===== src/rtl/fetch_ctrl.sv =====
// fetch_ctrl: instruction-fetch controller around the PC register.
// Issues in-order imem requests at pc_cur, buffers responses with their PC in a
// DEPTH-entry in-order queue and hands them to decode via valid/ready.
// A redirect empties the queue; responses still owed to squashed requests are
// counted in drop_cnt_r and discarded as they arrive.
module fetch_ctrl #(
    parameter int DEPTH = 2,
    parameter int PTR_W = 1
) (
    input  logic        clk,
    input  logic        rst_n,
    input  logic [31:0] pc_cur,
    output logic [31:0] pc_new,
    output logic        imem_req_valid,
    input  logic        imem_req_ready,
    output logic [31:0] imem_req_addr,
    input  logic        imem_resp_valid,
    input  logic [31:0] imem_resp_data,
    input  logic        redirect_valid,
    input  logic [31:0] redirect_pc,
    output logic        id_valid,
    input  logic        id_ready,
    output logic [31:0] id_inst,
    output logic [31:0] id_pc
);

    localparam int CNT_W = PTR_W + 1;
    localparam int OCC_W = CNT_W + 1;

    // queue storage
    logic [31:0]      pc_q_r   [DEPTH];
    logic [31:0]      inst_q_r [DEPTH];
    logic [DEPTH-1:0] filled_r;

    // pointers and occupancy
    logic [PTR_W-1:0] wr_ptr_r;
    logic [PTR_W-1:0] fill_ptr_r;
    logic [PTR_W-1:0] rd_ptr_r;
    logic [CNT_W-1:0] count_r;      // allocated entries (filled or not)
    logic [CNT_W-1:0] inflight_r;   // allocated entries still waiting for their response
    logic [CNT_W-1:0] drop_cnt_r;   // responses owed to squashed requests
    logic             run_r;        // low during reset so no request issues while held

    logic [OCC_W-1:0] occ_s;
    logic             req_valid_s;
    logic             req_fire_s;
    logic             fill_s;
    logic             drop_resp_s;
    logic             id_valid_s;
    logic             pop_s;

    // handshake qualifiers derived from registered state and this cycle's inputs
    always_comb begin
        occ_s       = OCC_W'(count_r) + OCC_W'(drop_cnt_r);
        req_valid_s = run_r & ~redirect_valid & (occ_s < OCC_W'(DEPTH));
        req_fire_s  = req_valid_s & imem_req_ready;
        drop_resp_s = imem_resp_valid & (drop_cnt_r != CNT_W'(0));
        fill_s      = imem_resp_valid & (drop_cnt_r == CNT_W'(0));
        id_valid_s  = filled_r[rd_ptr_r] & ~redirect_valid;
        pop_s       = id_valid_s & id_ready;
    end

    // next PC: redirect beats a fetch advance, otherwise hold
    always_comb begin
        pc_new = pc_cur;
        if (redirect_valid) begin
            pc_new = redirect_pc;
        end else if (req_fire_s) begin
            pc_new = pc_cur + 32'd4;
        end else begin
            pc_new = pc_cur;
        end
    end

    // output port drive; address follows the PC register so it is stable while stalled
    always_comb begin
        imem_req_valid = req_valid_s;
        imem_req_addr  = pc_cur;
        id_valid       = id_valid_s;
        id_inst        = inst_q_r[rd_ptr_r];
        id_pc          = pc_q_r[rd_ptr_r];
    end

    // queue, pointer and drop-counter state update
    always_ff @(posedge clk or negedge rst_n) begin
        if (!rst_n) begin
            for (int i = 0; i < DEPTH; i++) begin
                pc_q_r[i]   <= 32'h0000_0000;
                inst_q_r[i] <= 32'h0000_0000;
            end
            filled_r   <= {DEPTH{1'b0}};
            wr_ptr_r   <= PTR_W'(0);
            fill_ptr_r <= PTR_W'(0);
            rd_ptr_r   <= PTR_W'(0);
            count_r    <= CNT_W'(0);
            inflight_r <= CNT_W'(0);
            drop_cnt_r <= CNT_W'(0);
            run_r      <= 1'b0;
        end else begin
            run_r <= 1'b1;
            if (redirect_valid) begin
                // every unfilled entry still has a response coming; a response
                // arriving right now settles one of those debts immediately
                filled_r   <= {DEPTH{1'b0}};
                wr_ptr_r   <= PTR_W'(0);
                fill_ptr_r <= PTR_W'(0);
                rd_ptr_r   <= PTR_W'(0);
                count_r    <= CNT_W'(0);
                inflight_r <= CNT_W'(0);
                drop_cnt_r <= drop_cnt_r + inflight_r - CNT_W'(imem_resp_valid);
            end else begin
                if (req_fire_s) begin
                    pc_q_r[wr_ptr_r]   <= pc_cur;
                    filled_r[wr_ptr_r] <= 1'b0;
                    wr_ptr_r           <= wr_ptr_r + PTR_W'(1);
                end
                if (fill_s) begin
                    inst_q_r[fill_ptr_r] <= imem_resp_data;
                    filled_r[fill_ptr_r] <= 1'b1;
                    fill_ptr_r           <= fill_ptr_r + PTR_W'(1);
                end
                if (pop_s) begin
                    filled_r[rd_ptr_r] <= 1'b0;
                    rd_ptr_r           <= rd_ptr_r + PTR_W'(1);
                end
                case ({req_fire_s, pop_s})
                    2'b10:   count_r <= count_r + CNT_W'(1);
                    2'b01:   count_r <= count_r - CNT_W'(1);
                    default: count_r <= count_r;
                endcase
                case ({req_fire_s, fill_s})
                    2'b10:   inflight_r <= inflight_r + CNT_W'(1);
                    2'b01:   inflight_r <= inflight_r - CNT_W'(1);
                    default: inflight_r <= inflight_r;
                endcase
                if (drop_resp_s) begin
                    drop_cnt_r <= drop_cnt_r - CNT_W'(1);
                end else begin
                    drop_cnt_r <= drop_cnt_r;
                end
            end
        end
    end

endmodule

===== config.mk =====
export PLATFORM = asap7
export DESIGN_NAME = fetch_ctrl
export DESIGN_NICKNAME = d
export VERILOG_FILES = /design/src/rtl/fetch_ctrl.sv
export SDC_FILE = /design/constraint.sdc
export NUM_CORES = 1
export LEC_CHECK = 0
export ABC_AREA = 1
export BUFFER_PORTS_ARGS = -buffer_cell BUFx2_ASAP7_75t_R
export CORE_ASPECT_RATIO = 1.25
export CORE_MARGIN = 1
export CORE_UTILIZATION = 40
export CORNER = TC
export CTS_BUF_LIST = BUFx4_ASAP7_75t_R BUFx8_ASAP7_75t_R
export DETAILED_ROUTE_END_ITERATION = 6
export SLEW_MARGIN = 40
export SYNTH_ARGS = -nofsm -noshare
export SYNTH_HDL_FRONTEND = slang
export SYNTH_SLANG_ARGS = --single-unit
export TNS_END_PERCENT = 100

===== constraint.sdc =====
# times in ps, capacitances in fF
create_clock -name clk -period 330 [get_ports clk]
set_input_delay 66 -clock clk [delete_from_list [all_inputs] [get_ports clk]]
set_output_delay 66 -clock clk [all_outputs]
set_load 2 [all_outputs]

### Word-level counts from Yosys, hierarchy flattened

Cells that the tools add are included.

* output and inout bits: 130
* memories kept: 0
* RAM bits: 0
* memory bits (read-only): 0
* logic and storage cells: 111
* input bits: 102
* latch bits: 0
* register bits after elaboration: 140

* divide/modulo/power cells: 0
* reduce and logical (&&, ||, !) cells: 15
* magnitude comparators: 12
* muxes and demuxes: 40
* equal/unequal tests: 4
* add/subtract/negate cells: 12
* shift-type cells: 0
* bitwise operators: 16
* multipliers: 0

Operators by type and width (number)
* $mux 32: 10
* $bwmux 64: 2
* $demux 32 s1: 2
* $add 32x3->32 const B: 1
* $mux 2: 10
* $mux 1: 11
* $reduce_bool 2->1: 5
* $pmux 2 s2: 2
* $and 1x1->1: 7
* $ge 2x2->1 const B: 3
* $lt 1x2->1 const B: 3
* $not 1->2: 3
* $reduce_bool 3->1: 2
* $sub 2x1->2 const B: 3
* $logic_and 1x1->1: 5
* $add 2x1->2 const B: 2
* $and 2x2->2: 2
* $eq 2x1->1 const B: 2
* $eq 2x2->1 const B: 2
* $lt 2x1->1 const B: 2
* $not 2->2: 2
* $reduce_and 2->1: 2
* $add 1x1->1 const B: 3
* $add 2x2->3: 1
* other kinds (8): 12

### Depth between registers and ports, before layout

Gate-level depths: netlist of the first run.

* word-level depth: 14
* mapped depth: 10
* depth with buffers taken out: 9

### Worst setup path before layout of the first run

No wires, ideal clock.

* path type: reg-to-output
* start: register drop_cnt_r[0]
* end: output port pc_new[27]
* arrival: 257.1 ps
* cell stages (with the launch flop): 10
* slack: 6.9 ps
* required time: 264.0 ps
* path buffers: 2
* cell sequence: DFFASRHQNx1 -> INVx1 -> NAND2x2 -> NAND3x2 -> NOR2x2 -> BUFx6f -> BUFx12f -> NOR2x1 -> AOI21x1 -> AOI21x1

* word-level cells in the longest chain between the ends: 6

Ends and longest elaborated chain
* start, declared: line 41 `logic [CNT_W-1:0] drop_cnt_r;`
* start signal, assigned: line 110 `drop_cnt_r <= drop_cnt_r + inflight_r - CNT_W'(imem_resp_valid);`
* start signal, assigned: line 137 `drop_cnt_r <= drop_cnt_r - CNT_W'(1);`
* start signal, assigned: line 139 `drop_cnt_r <= drop_cnt_r;`
* $add 2x2->3: line 54 `occ_s = OCC_W'(count_r) + OCC_W'(drop_cnt_r);`
* $lt 3x2->1: line 55 `req_valid_s = run_r & ~redirect_valid & (occ_s < OCC_W'(DEPTH));`
* $and 1x1->1: line 55
* $and 1x1->1: line 56 `req_fire_s = req_valid_s & imem_req_ready;`
* $mux 32: line 68 `end else if (req_fire_s) begin`
* $mux 32: line 66 `if (redirect_valid) begin`
* end, declared: line 13 `output logic [31:0] pc_new,`

Every way passes these cells.

### Worst setup path in the final report of the first run

* start: register drop_cnt_r[1]
* end: output port pc_new[17]

Same word-level chain as after synthesis.

==> summary.txt, run 1 <==
===============================================================================================
M4 wire len                                                                              315 µm
Mean number of vias per cell                                                              6.321
Design area                                                                           179.7 µm²
Count of endpoints failing setup in the final report                                         95
M2 layer usage reported by global route                                                  0.2080
WP data arrival                                                                          347 ps
Ports placed on the boundary                                                                232
Yosys warning count                                                                           1
Path class of the lowest-slack min-delay path                                      input pin to async pin
Row cnt                                                                                      75
Leak pwr                                                                               149.2 nW
Top-area cell type share of the netlist area                                             0.3998
Iteration count of the initial detailed-routing pass                                          5
Crit-path most repeated cell                                                             BUFx6f
Clock tree from TritonCTS                                                                 built
DR iter-0 viols                                                                             164
Net switching component of the power                                                   1.079 mW
Synth Register Bits                                                                         140
Clock Path Buffers                                                                            2
Relative contribution of sequential cells to total power                                  0.354
Inserted Clock Buffers                                                                       17
Starting density of the core                                                             0.4033
Sum of routed wire segments on M2                                                       1273 µm
Total via count in the routed design                                                     10.15k
Post-DP Area                                                                          162.1 µm²
Critical Path End Type                                                               output pin
Primary flip-flop cell chosen by synthesis mapping                                  DFFASRHQNx1
Die boundary height                                                                    22.37 µm
Max-slew violation count                                                                      0
Clk pwr share                                                                             0.133
Layout overhead on the synthesized area                                                  35.41%
Root buffer cell                                                                          BUFx4
Switching portion of total power                                                         0.3565
Cell type with the largest total area after synthesis                               DFFASRHQNx1
Clock latency on the worst-skew pair                                                      80 ps
Delay of the slowest critical-path stage                                                  70 ps
Top area cells in the synthesized netlist                                          DFFASRHQNx1, NOR2x1, AO21x1, AOI21x1, NAND2x1
Leading cell types by count after synthesis                                        NOR2x1, AO21x1, DFFASRHQNx1
Peak ir drop on the vdd network                                                      0.007252 V
Crit path launch type                                                                 flip-flop
Count of max-cap constraint violations                                                        0
Vias in the first global route                                                            9,445
Number of buffers inserted by port buffering                                                231
Ratio of total power to cell area                                                  16,840 nW/µm²
Count of distinct cell types in the synthesized netlist                                      37
Shortest clock period the worst path allows after layout                               412.8 ps
Fraction of the core area covered by cells at the end of the flow                        0.5461
Post-Syn Instances                                                                          997
CP top delay family                                                                simple AND/OR/NAND/NOR gates
Post-route ant nets                                                                           0
Rel. slew slack                                                                          0.6684
Fmax                                                                                   2423 MHz
Setup Skew                                                                             4.045 ps
Critical path buffer and inverter count                                                       3
WL per Instance                                                                        2.153 µm
Post-route worst setup slack                                                          -82.78 ps
Number of diodes added for antenna fixing                                                     0
Internal Pwr Total                                                                     1.947 mW
Slowest cell on the critical path                                                   DFFASRHQNx1
Total track usage                                                                       0.09680
M3 wire length                                                                          1780 µm
Global routing M3 resource utilization                                                   0.2021
Post-Synthesis Cell Area                                                              132.7 µm²
Die area                                                                              409.1 µm²
Most used standard cell by instance count after synthesis                                NOR2x1
Detailed Route WL                                                                       3456 µm
Category of the most critical setup path                                           flip-flop to output pin
Total Nets Final                                                                          1,544
Maximum fanout count along the critical path                                                  3
Setup repair after global routing missed its margin                                        true
Worst-Margin Slew                                                                      106.1 ps
Width of the die                                                                       18.29 µm
Share of final-layout standard cells stronger than drive strength 1                      0.3966
Endpoints failing hold                                                                        0
M4 Track Usage GR                                                                       0.03849
Post-route DRC violation count                                                                0
Final Wtd Congestion                                                                     0.5821
Number of inserted filler cells in the final layout                                       1,863
Result of the run                                                                  finished, violations left
Failing checks                                                                     negative setup slack
Clock input transition at the sequential cells of the worst setup and hold paths          20 ps
Largest net degree at the start of global routing                                            41
Async S/R FF share, synth                                                                 1.000
CTS H-tree depth                                                                              4
Worst Path Required                                                                      264 ps
Logic pwr share                                                                           0.513
Share of synthesized area occupied by flip-flops and latches                             0.3998
Post-Place Setup Slack                                                                -23.81 ps
Per-instance average area after synthesis                                            0.1331 µm²
Sequence of cells on the critical path                                             AND2x4 -> NAND3x2 -> BUFx6f -> NOR2x2 -> BUFx6f -> AND3x1 -> XNOR2x2 -> OAI21x1 -> BUFx3
Final HPWL from detailed placement                                                      2453 µm
Number of sinks on the clock net                                                            140
Crit share post-route                                                                     1.251
Busiest layer in global routing                                                              M2
Core area                                                                             329.1 µm²
Wire length of the first global-routing pass                                            5070 µm
Overall overflow remaining after global route                                                 0
===============================================================================================
cell families (layout without fill, tap and decap cells):
kind of cell           count (synthesis)  after routing  share of synthesized area
AND/OR/NAND/NOR                      408            409                     0.2849
XOR/XNOR                              18             18                    0.02219
other                                  1            141                  0.0003295
flip-flops                           140            140                     0.3998
AO/OA/AOI/OAI                        271            271                     0.2036
buffers and inverters                159            476                    0.08908
worst register-to-register path, stage by stage, from the launching register on:
cell and delay (ps):
DFFASRHQNx1 72, AND2x4 31, NAND3x2 18, NOR2x2 25, BUFx3 27, BUFx6f 18
BUFx3 22, AND2x6 34, BUFx6f 32, NOR2x1 15, AO21x2 17
cells in the final DEF, fill, tap and decap left out, types with 9 or more instances in the layout:
master,n
BUFx3,171
AND2x2,24
AND3x1,9
DFFASRHQNx1,140
BUFx8,16
NOR2x1,204
AO21x2,38
NAND2x1,70
BUFx2,146
OAI21x1,14
AO21x1,145
BUFx12f,19
BUFx6f,36
INVx1,61
AND2x4,32
NOR2x2,29
AOI21x1,64
TIEHIx1,141
NAND3x1,11
routing by layer:
metal,up-vias,share of wire
M1,3899,-
M2,5626,0.37
M3,513,0.52
M4,108,0.091
M5,0,0.025
M6,0,0
M7,-,0
stage by stage:
stage	power (mW)	setup TNS, ps	cells	hold slack, ps
finish	3.026	-3324	1605	5.979
global route	3.139	-5016	1605	0.04361
detailed placement	2.332	-340.1	1533	68.58
global placement	2.326	-327.5	1533	68.20
floorplan	2.006	0	1137	44.84
CTS	2.796	-2334	1574	2.314
state kept, by name, indices dropped and copies added, names as in the netlist:
name	count
run_r	1
rd_ptr_r	1
inflight_r	2
inst_q_r	64
count_r	2
pc_q_r	64
fill_ptr_r	1
filled_r	2
wr_ptr_r	1
drop_cnt_r	2
power groups by stage:
stage	clock network, mW	registers, mW	logic, mW
global placement	0	1.05	1.27
detailed placement	0	1.05	1.28
finish	0.402	1.07	1.55
floorplan	0	1.04	0.967
CTS	0.409	1.04	1.34
global route	0.426	1.09	1.63
worst paths after layout:
kind / endpoint / from / cells after the start / slack [ps]
max: pc_new[17] / drop_cnt_r[1] / 9 / -83
min: pc_q_r[56] / rst_n / 2 / 6
max reg2reg: pc_q_r[16] / drop_cnt_r[1] / 10 / 4
min reg2reg: inflight_r[1] / inflight_r[1] / 1 / 69
max in group asynchronous: inst_q_r[28] / rst_n / 3 / 220
min in group clk: inst_q_r[47] / imem_resp_data[15] / 2 / 7
cell type report:
cell class	count	area [µm²]	area share
multi-input combinational	698	71.73	0.3991
sequential	140	53.07	0.2953
timing repair buffer	379	37.22	0.2071
tie	141	6.167	0.03431
tap	150	4.374	0.02433
clock buffer	18	3.003	0.01671
inverter	65	2.989	0.01663
clock inverter	14	1.181	0.006570
what timing repair did:
item | 4_1_cts | 5_1_grt
hold endpoints to repair | 12 | 1
hold buffers | 1 | 1
setup buffers | 4 | 13
cloned | 4 | 17
endpoints found under the setup margin | 94 | 95
pin swaps | 10 | 34
gates resized for setup | 62 | 171
Note: power is estimated with default switching activity, not from simulation.
==> inputs of run 2 (changes only) <==
--- a/config.mk
+++ b/config.mk
@@ -9,10 +9,11 @@
 export BUFFER_PORTS_ARGS = -buffer_cell BUFx2_ASAP7_75t_R
 export CORE_ASPECT_RATIO = 1.25
 export CORE_MARGIN = 1
-export CORE_UTILIZATION = 40
+export CORE_UTILIZATION = 46
 export CORNER = TC
 export CTS_BUF_LIST = BUFx4_ASAP7_75t_R BUFx8_ASAP7_75t_R
 export DETAILED_ROUTE_END_ITERATION = 6
+export PLACE_DENSITY_LB_ADDON = 0.05
 export SLEW_MARGIN = 40
 export SYNTH_ARGS = -nofsm -noshare
 export SYNTH_HDL_FRONTEND = slang
==> run 2 against run 1 <==
  * Wire length shrank 7.7%
  * The flow still finishes with violations (negative setup slack)
  * Via count down 2.0%
  * Sequential share of layout area grew 0.72 points
  * Critical endpoint is now pc_new[15]
  * Fmax up 0.29%
  * Largest cell class unchanged
==> summary.txt, run 2 (same netlist as run 1, synthesis figures left out) <==
===============================================================================================
Total track usage                                                                        0.1072   was 0.09680
CTS H-tree depth                                                                              4   unchanged
Total via count in the routed design                                                      9,948   was 10.15k
Count of max-cap constraint violations                                                        0   unchanged
Logic depth of the worst setup path including buffers                                         9   unchanged
Result of the run                                                                  finished, violations left   unchanged
Largest net degree at the start of global routing                                            66   was 41
Critical path buffer and inverter count                                                       2   was 3
Setup slack of the worst register-to-register path                                        17 ps   was 4 ps
Ports placed on the boundary                                                                232   unchanged
Crit share post-route                                                                     1.247   was 1.251
Core area                                                                             285.8 µm²   was 329.1 µm²
Delay of the slowest critical-path stage                                                  61 ps   was 70 ps
Total Nets Final                                                                          1,520   was 1,544
Clock input transition at the sequential cells of the worst setup and hold paths          18 ps   was 20 ps
Capturing instance or port of the critical path                                      pc_new[15]   was pc_new[17]
Width of the die                                                                       17.19 µm   was 18.29 µm
Number of buffers inserted by port buffering                                                231   unchanged
Iteration count of the initial detailed-routing pass                                          2   was 5
Worst flop-to-flop path endpoint                                                     pc_q_r[41]   was pc_q_r[16]
Wire length of the first global-routing pass                                            4940 µm   was 5070 µm
Sum of routed wire segments on M2                                                       1123 µm   was 1273 µm
Shortest clock period the worst path allows after layout                               411.6 ps   was 412.8 ps
CP startpoint                                                                      drop_cnt_r[0]   was drop_cnt_r[1]
Leak pwr                                                                               140.1 nW   was 149.2 nW
Die boundary height                                                                    20.99 µm   was 22.37 µm
Row cnt                                                                                      70   was 75
Relative contribution of sequential cells to total power                                  0.363   was 0.354
Clock tree from TritonCTS                                                                 built   unchanged
Setup repair after global routing missed its margin                                        true   unchanged
Post-route ant nets                                                                           0   unchanged
Leading cell type in the layout, fill and taps excluded                                  NOR2x1   unchanged
Critical Path End Type                                                               output pin   unchanged
Switching portion of total power                                                         0.3559   was 0.3565
Detailed Route WL                                                                       3189 µm   was 3456 µm
Rel. slew slack                                                                          0.6395   was 0.6684
Share of final-layout standard cells stronger than drive strength 1                      0.3887   was 0.3966
Endpoints failing hold                                                                        0   unchanged
Fmax                                                                                   2430 MHz   was 2423 MHz
Clock latency on the worst-skew pair                                                      80 ps   about the same
Number of sinks on the clock net                                                            140   unchanged
Clk pwr share                                                                             0.132   was 0.133
Vias in the first global route                                                            9,504   was 9,445
Sequence of cells on the critical path                                             INVx1 -> NAND2x2 -> NAND3x2 -> NOR2x2 -> NAND2x2 -> NOR2x2 -> XNOR2x2 -> AOI21x1 -> BUFx3   was AND2x4 -> NAND3x2 -> BUFx6f -> NOR2x2 -> BUFx6f -> AND3x1 -> XNOR2x2 -> OAI21x1 -> BUFx3
Mean number of vias per cell                                                              6.344   was 6.321
Commonest cells after routing, fill and taps aside                                 NOR2x1, BUFx3, BUFx2   unchanged
Fraction of the core area covered by cells at the end of the flow                        0.6140   was 0.5461
Final std cells w/o fill                                                                  1,568   was 1,605
DR iter-0 viols                                                                             162   was 164
Overall overflow remaining after global route                                                 0   unchanged
Fin Setup TNS                                                                          -2672 ps   was -3324 ps
Worst-Margin Slew                                                                      115.4 ps   was 106.1 ps
Launch instance of the worst register-to-register path                             drop_cnt_r[0]   was drop_cnt_r[1]
Path class of the lowest-slack min-delay path                                      input pin to flip-flop   was input pin to async pin
Post-route DRC violation count                                                                0   unchanged
M3 wire length                                                                          1639 µm   was 1780 µm
Root buffer cell                                                                          BUFx4   unchanged
Logic pwr share                                                                           0.505   was 0.513
Number of inserted filler cells in the final layout                                       1,659   was 1,863
M4 wire len                                                                              293 µm   was 315 µm
Cells after DPL                                                                           1,511   was 1,533
Category of the most critical setup path                                           flip-flop to output pin   unchanged
Layout overhead on the synthesized area                                                  32.18%   was 35.41%
Number of diodes added for antenna fixing                                                     0   unchanged
CP top delay family                                                                simple AND/OR/NAND/NOR gates   unchanged
WL per Instance                                                                        2.034 µm   was 2.153 µm
Inserted Clock Buffers                                                                       17   unchanged
Die area                                                                              360.9 µm²   was 409.1 µm²
Count of endpoints failing setup in the final report                                         77   was 95
Depth of the worst register-to-register path                                                 11   was 10
Internal Pwr Total                                                                     1.900 mW   was 1.947 mW
Peak ir drop on the vdd network                                                      0.006082 V   was 0.007252 V
Post-DP Area                                                                          160.9 µm²   was 162.1 µm²
Final Wtd Congestion                                                                     0.5646   was 0.5821
Crit path launch type                                                                 flip-flop   unchanged
Clock Path Buffers                                                                            2   unchanged
Max-slew violation count                                                                      0   unchanged
Slowest cell on the critical path                                                   DFFASRHQNx1   unchanged
Worst Path Required                                                                      264 ps   about the same
Highest layer used for signal routing                                                        M5   unchanged
Biggest registers after layout                                                     inst_q_r: 64 flops, pc_q_r: 64 flops   unchanged
Ratio of total power to cell area                                                  16,810 nW/µm²   was 16,840 nW/µm²
Post-route worst setup slack                                                          -81.57 ps   was -82.78 ps
WP data arrival                                                                          346 ps   was 347 ps
Starting density of the core                                                             0.4645   was 0.4033
Maximum fanout count along the critical path                                                  6   was 3
Failing checks                                                                     negative setup slack   unchanged
Setup Skew                                                                             4.818 ps   was 4.045 ps
Design area                                                                           175.5 µm²   was 179.7 µm²
Final HPWL from detailed placement                                                      2344 µm   was 2453 µm
Net switching component of the power                                                   1.050 mW   was 1.079 mW
Fin Hold WS                                                                            7.021 ps   was 5.979 ps
===============================================================================================
-- run 2: cell types whose count changed in the layout (fill, tap and decap cells not counted), sizes merged --
cell	before	now
BUF	397	373
INV	79	76
-- run 2: final cells by class --
| class | count | area, µm² | area share |
|---|---|---|---|
| Tie cell | 141 | 6.167 | 0.03515 |
| Sequential cell | 140 | 53.07 | 0.3025 |
| Multi-Input combinational cell | 698 | 71.41 | 0.4070 |
| Timing Repair Buffer | 355 | 33.77 | 0.1925 |
| Tap cell | 140 | 4.082 | 0.02327 |
| Inverter | 65 | 2.989 | 0.01704 |
| Clock inverter | 11 | 0.8894 | 0.005069 |
| Clock buffer | 18 | 3.076 | 0.01753 |
-- run 2: how the worst min path moves through the flow --
stage / from / endpoint / cells after the start
floorplan: rst_n / count_r[0] / 0
global placement: inflight_r[1] / inflight_r[1] / 1
detailed placement: inflight_r[1] / inflight_r[1] / 1
CTS: imem_resp_data[11] / inst_q_r[43] / 2
global route: imem_resp_data[11] / inst_q_r[43] / 2
finish: imem_resp_data[27] / inst_q_r[27] / 2
-- run 2: power by group through the flow --
stage	registers, mW	logic [mW]	clock network (mW)
2_1_floorplan	1.04	0.967	0
3_3_place_gp	1.05	1.27	0
3_5_place_dp	1.05	1.28	0
4_1_cts	1.06	1.42	0.396
5_1_grt	1.09	1.56	0.411
6_report	1.07	1.49	0.390
-- run 2: per-stage QoR --
| step | total power, mW | worst slack [ps] |
|---|---|---|
| floorplan | 2.006 | 6.933 |
| global placement | 2.325 | -26.16 |
| detailed placement | 2.331 | -25.77 |
| CTS | 2.873 | -86.41 |
| global route | 3.057 | -99.45 |
| finish | 2.950 | -81.57 |
-- run 2: repair_timing --
| item | CTS | global route |
|---|---|---|
| pin swaps | 13 | 13 |
| hold buffers | 1 | 0 |
| endpoints found under the setup margin | 95 | 96 |
| setup buffers | 10 | 5 |
| hold endpoints to repair | 2 | 0 |
| resized for setup | 133 | 63 |
| cloned | 10 | 4 |
-- run 2: per-layer routing --
metal | up-vias | track usage
M7 | - | 0
M6 | 0 | 0
M5 | 0 | 0.03223
M4 | 138 | 0.03707
M3 | 549 | 0.2285
M2 | 5413 | 0.2245
M1 | 3848 | -
